File: config.mk
export PLATFORM = ihp-sg13g2
export DESIGN_NAME = frame_sync_deframer
export DESIGN_NICKNAME = d
export VERILOG_FILES = /design/src/rtl/frame_sync_deframer_pkg.sv /design/src/rtl/frame_sync_deframer_byte_fifo.sv /design/src/rtl/frame_sync_deframer.sv
export SDC_FILE = /design/constraint.sdc
export NUM_CORES = 1
export LEC_CHECK = 0
export BUFFER_PORTS_ARGS = -buffer_cell sg13g2_buf_2
export CELL_PAD_IN_SITES_DETAIL_PLACEMENT = 1
export CELL_PAD_IN_SITES_GLOBAL_PLACEMENT = 1
export CORE_MARGIN = 20
export CORE_UTILIZATION = 50
export CTS_BUF_LIST = sg13g2_buf_16
export CTS_CLUSTER_SIZE = 8
export DETAILED_ROUTE_END_ITERATION = 10
export GPL_TIMING_DRIVEN = 0
export HOLD_SLACK_MARGIN = 0.05
export PLACE_DENSITY = 0.91
export SLEW_MARGIN = 20
export SYNTH_ARGS = -nofsm -noshare
export SYNTH_HDL_FRONTEND = slang
export SYNTH_SLANG_ARGS = --single-unit
File: constraint.sdc
create_clock -name clock -period 1.5 [get_ports clock]
set_input_delay 0.3 -clock clock [delete_from_list [all_inputs] [get_ports clock]]
set_output_delay 0.3 -clock clock [all_outputs]
set_load 0.01 [all_outputs]
File: src/rtl/frame_sync_deframer_pkg.sv
// Shared constants, state type and helpers for the frame sync deframer.
package frame_sync_deframer_pkg;

    localparam int unsigned BYTE_W      = 8;
    localparam int unsigned PACKET_SIZE = 192;
    localparam logic [BYTE_W-1:0] SYNC_WORD = 8'hFF;
    localparam int unsigned FIFO_DEPTH  = 4;

    typedef enum logic [0:0] {
        HUNT    = 1'b0,
        PAYLOAD = 1'b1
    } state_t;

    // Hunt bit counter stops at 8 so a full sync window is remembered
    function automatic logic [3:0] sat_inc8(input logic [3:0] c);
        return (c == 4'd8) ? c : c + 4'd1;
    endfunction

endpackage

File: src/rtl/frame_sync_deframer_byte_fifo.sv
// Small synchronous FIFO buffering payload bytes toward the downstream consumer.
module byte_fifo #(
    parameter int unsigned WIDTH = 8,
    parameter int unsigned DEPTH = 4
) (
    input  logic             clock,
    input  logic             reset,
    input  logic             push,
    input  logic             pop,
    input  logic [WIDTH-1:0] data_in,
    output logic [WIDTH-1:0] data_out,
    output logic             full,
    output logic             empty
);

    localparam int unsigned PTR_W = (DEPTH > 1) ? $clog2(DEPTH) : 1;

    logic [WIDTH-1:0] mem [DEPTH];
    logic [PTR_W-1:0] wr_ptr;
    logic [PTR_W-1:0] rd_ptr;
    logic [PTR_W:0]   count;
    logic             do_push;
    logic             do_pop;

    assign full  = (count == (PTR_W + 1)'(DEPTH));
    assign empty = (count == '0);

    // A pop on an empty FIFO is ignored; a push to a full FIFO only lands if a pop frees a slot
    assign do_pop  = pop && !empty;
    assign do_push = push && (!full || do_pop);

    assign data_out = empty ? '0 : mem[rd_ptr];

    always_ff @(posedge clock) begin
        if (do_push) begin
            mem[wr_ptr] <= data_in;
        end
    end

    always_ff @(posedge clock) begin
        if (reset) begin
            wr_ptr <= '0;
            rd_ptr <= '0;
            count  <= '0;
        end else begin
            if (do_push) begin
                wr_ptr <= wr_ptr + PTR_W'(1);
            end
            if (do_pop) begin
                rd_ptr <= rd_ptr + PTR_W'(1);
            end
            case ({do_push, do_pop})
                2'b10:   count <= count + (PTR_W + 1)'(1);
                2'b01:   count <= count - (PTR_W + 1)'(1);
                default: count <= count;
            endcase
        end
    end

endmodule

File: src/rtl/frame_sync_deframer.sv
// Serial bit-stream deframer: hunts for the sync byte, then packs payload bits into a byte FIFO.
module frame_sync_deframer #(
    parameter int unsigned PACKET_SIZE = frame_sync_deframer_pkg::PACKET_SIZE,
    parameter logic [frame_sync_deframer_pkg::BYTE_W-1:0] SYNC_WORD = frame_sync_deframer_pkg::SYNC_WORD,
    parameter int unsigned FIFO_DEPTH  = frame_sync_deframer_pkg::FIFO_DEPTH
) (
    input  logic                                       clock,
    input  logic                                       reset,
    input  logic                                       bit_in,
    input  logic                                       bit_valid,
    output logic [frame_sync_deframer_pkg::BYTE_W-1:0] byte_out,
    output logic                                       byte_valid,
    input  logic                                       byte_ready,
    output logic                                       locked,
    output logic                                       packet_done,
    output logic                                       overflow
);

    import frame_sync_deframer_pkg::*;

    localparam int unsigned PAYLOAD_BITS = PACKET_SIZE - BYTE_W;
    localparam int unsigned PCW          = $clog2(PAYLOAD_BITS);

    state_t            state;
    logic [BYTE_W-1:0] sr;
    logic [3:0]        hunt_cnt;
    logic [BYTE_W-1:0] asm_byte;
    logic [2:0]        bit_pos;
    logic [PCW-1:0]    pay_cnt;

    logic [BYTE_W-1:0] sr_next;
    logic [3:0]        hunt_cnt_next;
    logic [BYTE_W-1:0] asm_next;
    logic              last_bit;
    logic              push;
    logic              pop;
    logic              fifo_full;
    logic              fifo_empty;

    assign sr_next       = {sr[BYTE_W-2:0], bit_in};
    assign hunt_cnt_next = sat_inc8(hunt_cnt);
    assign asm_next      = {asm_byte[BYTE_W-2:0], bit_in};
    assign last_bit      = (pay_cnt == PCW'(PAYLOAD_BITS - 1));

    assign push       = bit_valid && (state == PAYLOAD) && (bit_pos == 3'd7);
    assign byte_valid = !fifo_empty;
    assign pop        = byte_valid && byte_ready;
    assign locked     = (state == PAYLOAD);

    always_ff @(posedge clock) begin
        if (reset) begin
            state       <= HUNT;
            sr          <= '0;
            hunt_cnt    <= '0;
            asm_byte    <= '0;
            bit_pos     <= '0;
            pay_cnt     <= '0;
            packet_done <= 1'b0;
            overflow    <= 1'b0;
        end else begin
            packet_done <= 1'b0;
            if (push && fifo_full && !pop) begin
                overflow <= 1'b1;
            end
            if (bit_valid) begin
                case (state)
                    HUNT: begin
                        sr       <= sr_next;
                        hunt_cnt <= hunt_cnt_next;
                        if (sr_next == SYNC_WORD && hunt_cnt_next == 4'd8) begin
                            state    <= PAYLOAD;
                            asm_byte <= '0;
                            bit_pos  <= '0;
                            pay_cnt  <= '0;
                        end
                    end
                    PAYLOAD: begin
                        asm_byte <= asm_next;
                        bit_pos  <= bit_pos + 3'd1;
                        pay_cnt  <= pay_cnt + PCW'(1);
                        if (last_bit) begin
                            state       <= HUNT;
                            sr          <= '0;
                            hunt_cnt    <= '0;
                            pay_cnt     <= '0;
                            packet_done <= 1'b1;
                        end
                    end
                    default: state <= HUNT;
                endcase
            end
        end
    end

    byte_fifo #(
        .WIDTH (BYTE_W),
        .DEPTH (FIFO_DEPTH)
    ) u_fifo (
        .clock    (clock),
        .reset    (reset),
        .push     (push),
        .pop      (pop),
        .data_in  (asm_next),
        .data_out (byte_out),
        .full     (fifo_full),
        .empty    (fifo_empty)
    );

endmodule

==> reports/results.ini, run 1 <==
[run_status]
status = finished, violations left
violations = fanout limit

[sta]
fin_ws_ns = 0.115
setup_viol = 0
fin_skew_ns = 0.00773
worst_pin_slew_ns = 0.381
period_needed_ns = 1.39
relSlewSlack = 0.848
drv_fanout = 1
min_period_over_period = 0.923
drv_slew = 0
rsz0062_at_grt = no
max_freq_mhz = 722
hold_viol = 0

[synth]
syn_avg_cell_area_um2 = 19.9
synth-simple-area-share = 0.153
ys_seq_area_frac = 0.551
ys_ff_latch = 73
synth_cell_types = 32
synth_xor_area_frac = 0.0134
synth_compound_area_frac = 0.103
synthMuxAreaShare = 0.147
syn_inst = 326
synth_comb_area_leader = simple AND/OR/NAND/NOR gates
synth_area_um2 = 6500
ys_warn_count = 1

[global_route]
grt_max_degree = 17
use_metal3 = 0.0947
grt_antenna_before_repair = 0
grt_pass1_wl_um = 18800
track_usage = 0.0707
grt_overflow_total = 0
metal4_usage = 0
grt_pass1_vias = 2797
grt.busiest_layer = Metal2
use_metal2 = 0.201

[setup_path]
reg2reg_depth = 8
crit_buf_inv = 3
worstPathArrival_ns = 1.47
end_kind = register
criticalPathCategory = register to register
cp_cell_sequence = and3_1 > buf_1 > and4_1 > o21ai_1 > buf_1 > buf_2 > a22oi_1 > nor2_1
path_depth = 8
cp_common_cell = buf_1
cpPeakStageDelay_ns = 0.24
crit_fanout = 8
cp_top_family = simple AND/OR/NAND/NOR gates
cp-start-kind = register
slowest_stage = and4_1
crit_required_ns = 1.58

[routing]
route.detailed.drc = 0
vias_per_cell = 5.96
num_vias = 2724
routed_wl_um = 12000
drt_iter0_markers = 131
ant_nets = 0
routedWlPerCell_um = 26.2
dr.pass1.iters = 4

[placement]
hpwl_um = 8180
io_buffers = 15
placed_area_um2 = 7260
dp_worst_setup_slack_ns = -0.281
place.gp.congestion = 0.465
dpl.cell_count = 427

[finish]
stdcell_count = 457
syn_to_final_growth_pct = 26.0
n_antenna_cell = 0
drive_gt1_frac = 0.114
final_util = 0.656
final_area_um2 = 8180
fin_nets = 457

[power]
max-vdd-ir-drop_mv = 4.75
switching_share = 0.145
seqPwrFrac = 0.526
p_sw_mw = 0.730
p_comb_frac = 0.015
power_frac_clock = 0.459
p_leak_nw = 272
internal_power_mw = 4.31
cellPowerDensity_nw_per_um2 = 616

[clocking]
cts.sinks = 73
worstSkewPairLatency_ns = 0.21
cts_tree = built
clock_path_buffers = 2
numCtsBuffers = 17
cts_hold_buffers = 0
clk_pin_slew_ns = 0.02
root_buffer = buf_16
htreeDepth = 4

[worst_hold_path]
holdPathStages = 2
hp-class = register to register

[floorplanning]
tap_cells = 0
die-area_um2 = 23700
start_util = 0.521
die_x_um = 154
ios = 17
row_count = 29
coreArea_um2 = 12500
die_h_um = 154

[job]
maxCapViolations = 0

## worst register-to-register path, stage delays in order, from the launching register on
cell	delay, ns
dfrbpq_1	0.20
and3_1	0.13
buf_1	0.15
and4_1	0.24
o21ai_1	0.11
buf_1	0.12
buf_2	0.13
a22oi_1	0.11
nor2_1	0.06
## layout by cell type, fill, tap and decap left out, drive strengths merged, types with 3 or more instances in the layout
master	count
nor2b	12
nor4	3
tiehi	73
nand2b	3
dfrbpq	73
a21oi	19
or2	4
nor2	30
and2	10
nand2	9
and4	3
o21ai	13
nand3	11
inv	24
mux2	36
buf	67
a21o	16
xnor2	5
a22oi	12
nor3	9
mux4	8
nand4	7
a221oi	3
## worst paths after layout
kind,slack [ns],start,endpoint
worst max-delay path,0.11,pay_cnt[1],sr[4]
worst min-delay path,0.30,overflow,overflow
worst max register to register,0.11,pay_cnt[1],sr[4]
worst min register to register,0.30,overflow,overflow
## state kept, by name, indices dropped and copies added (netlist names), named ones only
signal and count:
u_fifo.wr_ptr 2, u_fifo.count 3, bit_pos 3, pay_cnt 8
hunt_cnt 4, packet_done 1, overflow 1, asm_byte 7
u_fifo.mem 32, u_fifo.rd_ptr 2, sr 7, locked 1
## power by group through the flow
stage	sequential, mW	combinational (mW)	clock (mW)
finish	2.65	0.0742	2.31
global route	2.65	0.0848	2.42
CTS	2.65	0.0694	2.33
detailed placement	2.67	0.0690	0
global placement	2.67	0.0624	0
floorplan	2.67	0.0458	0
## logic make-up after synthesis
logic type	after synthesis
compound gates	63
xor+xnor	6
buf+inv	32
flops	73
mux	44
other cells	1
simple gates	107
## through the flow
step / power (mW) / hold slack [ns] / TNS, ns
after floorplan: 2.72 / 0.282 / 0
after global placement: 2.73 / 0.289 / -4.88
after global routing: 5.15 / 0.308 / 0
after detailed placement: 2.74 / 0.292 / -6.59
final: 5.04 / 0.301 / 0
after CTS: 5.06 / 0.297 / 0
## cell usage after synthesis (all sizes together)
library cell  instances  area share
or4                   1      0.0022
a21oi                19       0.027
buf                  15       0.017
and3                  1      0.0020
nand2                 9       0.010
mux4                  8       0.047
nor2b                12       0.017
nor4                  3      0.0050
xnor2                 5       0.011
and4                  3      0.0067
nand4                 7       0.012
inv                  17       0.014
a21o                 16       0.031
nand2b                3      0.0050
nor3                  9       0.017
or2                   4      0.0056
a221oi                3      0.0067
mux2                 36        0.10
a22oi                12       0.020
tiehi                 1      0.0011
and2                 10       0.014
nand3                11       0.015
nor2                 30       0.034
dfrbpq               73        0.55
o21ai                13       0.018
nand3b                2      0.0039
or3                   2      0.0039
xor2                  1      0.0022
## metal layers
layer / up-vias / routed length [um] / share of wire
Metal1: 1421 / - / -
Metal2: 1262 / 7230 / 0.60
Metal3: 39 / 4510 / 0.38
Metal4: 2 / 236 / 0.020
Metal5: - / 4 / 0.00033
## cell type report
type | instances | area, um2
fillers | 747 | 4290
tie cells | 73 | 530
clock buffers | 17 | 771
repair buffers | 36 | 356
multi-input cells | 220 | 2710
flip-flops and latches | 73 | 3580
plain buffers | 14 | 103
inverters | 17 | 94.3
clock inverters | 7 | 38.1
## timing repair
item | 4_1_cts | 5_1_grt
pin swaps | 4 | 1
gates cloned | 0 | 0
endpoints found under the setup margin | 32 | 26
gates resized for setup | 2 | 6
setup buffers | 6 | 1
Power figures use the tool's default switching activity.
==> inputs of run 2 (changes only) <==
--- a/config.mk
+++ b/config.mk
@@ -5,12 +5,14 @@
 export SDC_FILE = /design/constraint.sdc
 export NUM_CORES = 1
 export LEC_CHECK = 0
+export ABC_AREA = 1
 export BUFFER_PORTS_ARGS = -buffer_cell sg13g2_buf_2
 export CELL_PAD_IN_SITES_DETAIL_PLACEMENT = 1
 export CELL_PAD_IN_SITES_GLOBAL_PLACEMENT = 1
 export CORE_MARGIN = 20
-export CORE_UTILIZATION = 50
+export CORE_UTILIZATION = 48
 export CTS_BUF_LIST = sg13g2_buf_16
+export CTS_CLUSTER_DIAMETER = 80
 export CTS_CLUSTER_SIZE = 8
 export DETAILED_ROUTE_END_ITERATION = 10
 export GPL_TIMING_DRIVEN = 0
==> run 2 against run 1 <==
Net effect: the run still ends with fanout limit unresolved; clock power barely moved; maximum frequency fell by 4.9%; final cell count rose by 24%; worst hold slack got worse by 0.0097 ns; clock-buffer cell count did not move; synthesized area rose by 0.11%; critical endpoint is now u_fifo.mem[1][3].
==> reports/results.ini, run 2 <==
[run_status]
status = finished, violations left
violations = fanout limit

[setup_path]
timing.rr.start = bit_pos[0]
cpPeakStageDelay_ns = 0.22  ; -0.02 ns
crit_fanout = 8  ; unchanged
slowest_stage = dfrbpq_1
cp_cell_sequence = nand2_1 > nor3_2 > nand2_2 > nor2b_2 > nand2_2 > buf_4 > buf_2 > o21ai_1
startpoint = bit_pos[0]
cp-start-kind = register
cp_common_cell = nand2_2
reg2reg_depth = 8  ; unchanged
end_kind = register
regToRegEndpoint = u_fifo.mem[1][3]
worstPathArrival_ns = 1.53  ; +0.06 ns
crit_required_ns = 1.58  ; about the same
rrSetupSlack_ns = 0.04  ; -0.07 ns
criticalPathCategory = register to register

[floorplanning]
die_x_um = 156  ; +1.6%
die-area_um2 = 24500  ; +3.2%
die_h_um = 156  ; +1.6%
coreArea_um2 = 13200  ; +5.6%
row_count = 30  ; +3.4%
start_util = 0.494  ; -0.0272
ios = 17  ; unchanged
tap_cells = 0  ; unchanged

[routing]
num_vias = 3265  ; +20%
routed_wl_um = 14200  ; +19%
vias_per_cell = 5.76  ; -3.4%
dr.pass1.iters = 4  ; unchanged
dr_wl_metal3_um = 4940  ; +9.7%
ant_nets = 0  ; unchanged
routedWlPerCell_um = 25.1  ; -4.4%
drt_iter0_markers = 234  ; +79%
wl_metal4_um = 567  ; +140%
drt-metal2-wl_um = 8700  ; +20%
route.detailed.drc = 0  ; unchanged

[sta]
max_freq_mhz = 686  ; -4.9%
drv_fanout = 1  ; unchanged
relSlewSlack = 0.874  ; +0.0260
hold_viol = 0  ; unchanged
drv_slew = 0  ; unchanged
worst_pin_slew_ns = 0.316  ; -0.0652 ns
setup_viol = 0  ; unchanged
fin_skew_ns = 0.00637  ; -0.00136 ns
period_needed_ns = 1.46  ; +0.0717 ns
whs_ns = 0.291  ; -0.00970 ns
fin_ws_ns = 0.0433  ; -0.0717 ns
min_period_over_period = 0.971  ; +0.0478

[synth]
ys.flop_type = dfrbpq_1
syn_avg_cell_area_um2 = 15.3  ; -23%
ys_ff_latch = 73  ; unchanged
synthTopCellsByCount = 84 x nand2_1, 73 x dfrbpq_1, 52 x o21ai_1, 41 x inv_1, 37 x a21oi_1
netlist.top_cell.by_area = dfrbpq_1
syn_inst = 424  ; +30%
synth_area_um2 = 6500  ; +0.11%
ys_warn_count = 1  ; unchanged
synth_top_area_frac = 0.550  ; -0.000624
synth.area.top_cells = dfrbpq_1 55%, nand2_1 9.4%, o21ai_1 7.3%, a21oi_1 5.2%, inv_1 3.4%
yosysMostFrequentCell = nand2_1
ys_seq_area_frac = 0.550  ; -0.000624
synth_cell_types = 24  ; -25%

[placement]
place.gp.congestion = 0.466  ; about the same
io_buffers = 16  ; +1
hpwl_um = 9750  ; +19%
dpl.cell_count = 530  ; +24%
dp_worst_setup_slack_ns = -0.410  ; -0.129 ns
placed_area_um2 = 7300  ; +0.63%

[global_route]
grt.busiest_layer = Metal2
grt_max_degree = 17  ; unchanged
grt_overflow_total = 0  ; unchanged
grt_antenna_before_repair = 0  ; unchanged
grt_pass1_wl_um = 21900  ; +17%
metal4_usage = 0.00133  ; +0.00133
grt_pass1_vias = 3271  ; +17%
use_metal2 = 0.236  ; +0.0344
track_usage = 0.0800  ; +0.00931
use_metal3 = 0.100  ; +0.00536

[worst_hold_path]
holdPathStages = 2  ; unchanged
hp-start = u_fifo.mem[3][2]
holdPathEnd = u_fifo.mem[3][2]
hp-class = register to register

[clocking]
clock_path_buffers = 2  ; unchanged
numCtsBuffers = 17  ; unchanged
htreeDepth = 4  ; unchanged
cts_hold_buffers = 0  ; unchanged
cts_tree = built
cts.sinks = 73  ; unchanged
worstSkewPairLatency_ns = 0.21  ; about the same
clk_pin_slew_ns = 0.02  ; about the same
root_buffer = buf_16

[finish]
final_area_um2 = 8350  ; +2.0%
fin_nets = 567  ; +24%
top_register = u_fifo.mem
drive_gt1_frac = 0.131  ; +0.0167
num-fill-cells = 905  ; +21%
stdcell_count = 567  ; +24%
final_common_cell = nand2_1
largest_register_ffs = 32  ; unchanged
final_cell_mix = 84 x nand2_1, 73 x tiehi, 70 x dfrbpq_1
top_regs = u_fifo.mem (32), pay_cnt (8)
syn_to_final_growth_pct = 28.3
final_util = 0.634  ; -0.0226
n_antenna_cell = 0  ; unchanged
multiInputGateArea_um2 = 2550  ; -5.8%
layout.area.seq_um2 = 3580  ; +0.10%

[job]
maxCapViolations = 0  ; unchanged

[power]
cellPowerDensity_nw_per_um2 = 638  ; +3.6%
max-vdd-ir-drop_mv = 6.88  ; +45%
p_leak_nw = 280  ; +3.2%

[run 2: what timing repair did]
| action | CTS | global route |
|---|---|---|
| setup buffers | 0 | 14 |
| endpoints found under the setup margin | 25 | 41 |
| gates resized for setup | 18 | 15 |
| pin swaps | 1 | 7 |
[run 2: how the worst max path moves through the flow]
| stage | end | slack [ns] | cells past startpoint |
|---|---|---|---|
| detailed placement | pay_cnt[6] | -0.41 | 13 |
| finish | u_fifo.mem[1][3] | 0.04 | 8 |
| floorplan | pay_cnt[6] | 0.38 | 9 |
| global placement | byte_out[7] | 0.05 | 7 |
| global route | u_fifo.mem[2][0] | -0.05 | 8 |
| CTS | u_fifo.mem[3][6] | -0.009 | 9 |
[run 2: where the power goes]
group / total [mW] / internal (mW) / switching (mW)
Clock: 2.32 / 1.65 / 0.672
Combinational: 0.311 / 0.109 / 0.202
Sequential: 2.70 / 2.68 / 0.0152
Total: 5.33 / 4.44 / 0.889
[run 2: logic make-up after synthesis]
| group | count (synthesis) | share of synthesized area |
|---|---|---|
| flip-flops | 73 | 0.550 |
| AO/OA/AOI/OAI | 98 | 0.139 |
| other | 1 | 0.00112 |
| buffers and inverters | 57 | 0.0603 |
| AND/OR/NAND/NOR | 191 | 0.241 |
| XOR/XNOR | 4 | 0.00893 |
[run 2: metrics by stage]
stage               power (mW)  TNS (ns)
floorplan                 2.87         0
global placement          2.94         0
detailed placement        2.97     -5.08
finish                    5.33         0
CTS                       5.31  -0.00880
global route              5.46    -0.705
[run 2: final cells by class]
cell class	instances	share of cell area
Buffer	15	0.0235
Multi-Input combinational cell	293	0.306
Clock inverter	7	0.00457
Sequential cell	73	0.429
Tie cell	73	0.0635
Inverter	41	0.0276
Clock buffer	17	0.0924
Timing Repair Buffer	48	0.0533
[run 2: layer usage]
metal,part of all wire,vias up
Metal1,-,1654
Metal2,0.61,1525
Metal3,0.35,86
Metal4,0.040,0
Metal5,0,-
[run 2: critical path: cells and delay by family (launching register included)]
family | cells | cell delay (ns)
DFF | 1 | 0.22
and+or+nand+nor | 5 | 0.71
buffers and inverters | 2 | 0.26
AOI/OAI and AO/OA | 1 | 0.11
==> inputs of run 3 (changes only) <==
--- a/config.mk
+++ b/config.mk
@@ -10,14 +10,14 @@
 export CELL_PAD_IN_SITES_DETAIL_PLACEMENT = 1
 export CELL_PAD_IN_SITES_GLOBAL_PLACEMENT = 1
 export CORE_MARGIN = 20
-export CORE_UTILIZATION = 48
+export CORE_UTILIZATION = 35
 export CTS_BUF_LIST = sg13g2_buf_16
 export CTS_CLUSTER_DIAMETER = 80
 export CTS_CLUSTER_SIZE = 8
 export DETAILED_ROUTE_END_ITERATION = 10
 export GPL_TIMING_DRIVEN = 0
 export HOLD_SLACK_MARGIN = 0.05
-export PLACE_DENSITY = 0.91
+export PLACE_DENSITY = 0.72
 export SLEW_MARGIN = 20
 export SYNTH_ARGS = -nofsm -noshare
 export SYNTH_HDL_FRONTEND = slang
==> run 3 against run 2 <==
Net effect: the flow still finishes with violations (fanout limit); power fell by 0.57%; via count fell by 6.8%; clock-buffer cell count did not move; wire length fell by 12%; sequential power barely moved; sequential share of layout area fell by 0.093 points; setup slack improved by 0.023 ns; clock power barely moved.
==> reports/results.ini, run 3 (synthesis results as in run 2) <==
[sta]
min_period_over_period = 0.956  ; -0.0155
relSlewSlack = 0.879  ; +0.00479
drv_slew = 0  ; unchanged
drv_fanout = 1  ; unchanged
worst_pin_slew_ns = 0.304  ; -0.0120 ns
period_needed_ns = 1.43  ; -0.0233 ns
rsz0062_at_grt = yes
fin_skew_ns = 0.00614  ; -0.000231 ns
setup_viol = 0  ; unchanged
max_freq_mhz = 698  ; +1.6%
hold_viol = 0  ; unchanged

[floorplanning]
die_h_um = 176  ; +13%
coreArea_um2 = 18000  ; +36%
row_count = 35  ; +17%
tap_cells = 0  ; unchanged
ios = 17  ; unchanged
die-area_um2 = 31100  ; +27%
die_x_um = 176  ; +13%
start_util = 0.362  ; -0.132

[routing]
routed_wl_um = 12500  ; -12%
dr.pass1.iters = 4  ; unchanged
routedWlPerCell_um = 21.9  ; -13%
num_vias = 3043  ; -6.8%
vias_per_cell = 5.32  ; -7.6%
drt_iter0_markers = 118  ; -50%
route.detailed.drc = 0  ; unchanged
ant_nets = 0  ; unchanged

[power]
total_power_mw = 5.29  ; -0.57%
max-vdd-ir-drop_mv = 23.4  ; +240%
cellPowerDensity_nw_per_um2 = 633  ; -0.79%
p_leak_nw = 583  ; +110%

[global_route]
track_usage = 0.0560  ; -0.0239
grt_antenna_before_repair = 0  ; unchanged
grt_pass1_vias = 3215  ; -1.7%
grt_max_degree = 17  ; unchanged
grt_overflow_total = 0  ; unchanged
grt_pass1_wl_um = 19800  ; -9.7%

[finish]
drive_gt1_frac = 0.129  ; -0.00114
final_cell_mix = 84 x nand2_1, 73 x tiehi, 70 x dfrbpq_1
n_antenna_cell = 0  ; unchanged
top_register = u_fifo.mem
fin_nets = 572  ; +0.88%
final_common_cell = nand2_1
largest_register_ffs = 32  ; unchanged
syn_to_final_growth_pct = 28.6
final_area_um2 = 8360  ; +0.22%
top_regs = u_fifo.mem (32), pay_cnt (8)

[clocking]
cts.sinks = 73  ; unchanged
cts_hold_buffers = 0  ; unchanged
cts_tree = built
clock_path_buffers = 2  ; unchanged
root_buffer = buf_16
clk_pin_slew_ns = 0.02  ; about the same
worstSkewPairLatency_ns = 0.21  ; about the same
htreeDepth = 4  ; unchanged
numCtsBuffers = 17  ; unchanged

[placement]
io_buffers = 16  ; unchanged
place.gp.congestion = 0.468  ; +0.49%
hpwl_um = 9460  ; -2.9%
placed_area_um2 = 7300  ; unchanged

[worst_hold_path]
hp-class = register to register

[setup_path]
criticalPathCategory = register to register
end_kind = register
crit_fanout = 8  ; unchanged
worstPathArrival_ns = 1.52  ; about the same
cp-start-kind = register
crit_required_ns = 1.58  ; about the same

[job]
maxCapViolations = 0  ; unchanged

[run_status]
violations = fanout limit
status = finished, violations left

==> run 3: cell types whose count changed in the layout (fill, tap and decap cells not counted), sizes merged <==
cell / before / now
buf: 80 / 85
==> run 3: metal layers <==
layer / global-route usage / routed length (um) / up-vias
Metal5: 0 / 0 / -
Metal4: 0 / 223 / 0
Metal3: 0.0799 / 4790 / 45
Metal2: 0.153 / 7500 / 1325
Metal1: - / - / 1673
==> run 3: where the power goes <==
part	internal, mW	switching, mW
combinational	0.101	0.178
clock	1.65	0.671
sequential	2.68	0.0170
total	4.43	0.866
==> run 3: critical path, cell delays in order (launching register included) <==
cell and delay, ns:
dfrbpq_1 0.19, buf_8 0.09, nand2_2 0.07, nor3_2 0.18
nand2_2 0.11, nor2b_2 0.12, nand2_2 0.14, buf_1 0.10
buf_1 0.06, buf_1 0.07, buf_1 0.07, nand2_1 0.04
o21ai_1 0.05
==> run 3: layout make-up <==
| cell class | count | area, um2 |
|---|---|---|
| Timing Repair Buffer | 53 | 481 |
| Tie cell | 73 | 530 |
| Multi-Input combinational cell | 293 | 2550 |
| Clock inverter | 7 | 38.1 |
| Buffer | 15 | 181 |
| Fill cell | 1283 | 9610 |
| Sequential cell | 73 | 3580 |
| Inverter | 41 | 232 |
| Clock buffer | 17 | 771 |
==> run 3: what timing repair did <==
item                       CTS  global route
cloned                       0             0
setup endpoints to repair   23            48
setup buffers                1            18
gates resized for setup     16            16
pin swaps                    1             8
==> run 3: worst paths after layout <==
kind | slack [ns] | depth (start not counted) | from | end
max | 0.07 | 12 | locked | u_fifo.mem[3][5]
min | 0.29 | 2 | u_fifo.mem[0][1] | u_fifo.mem[0][1]
min reg2reg | 0.29 | 2 | u_fifo.mem[0][1] | u_fifo.mem[0][1]
max reg2reg | 0.07 | 12 | locked | u_fifo.mem[3][5]
==> run 3: through the flow <==
step | TNS, ns | std cells | worst slack [ns] | hold slack (ns) | utilization
floorplan | 0 | 496 | 0.383 | 0.266 | -
global placement | 0 | 512 | 0.0551 | 0.275 | 0.399
detailed placement | -5.52 | 530 | -0.399 | 0.282 | 0.406
CTS | 0 | 554 | 0.00783 | 0.289 | 0.454
global route | -0.185 | 572 | -0.0648 | 0.300 | 0.465
finish | 0 | 572 | 0.0665 | 0.286 | 0.465
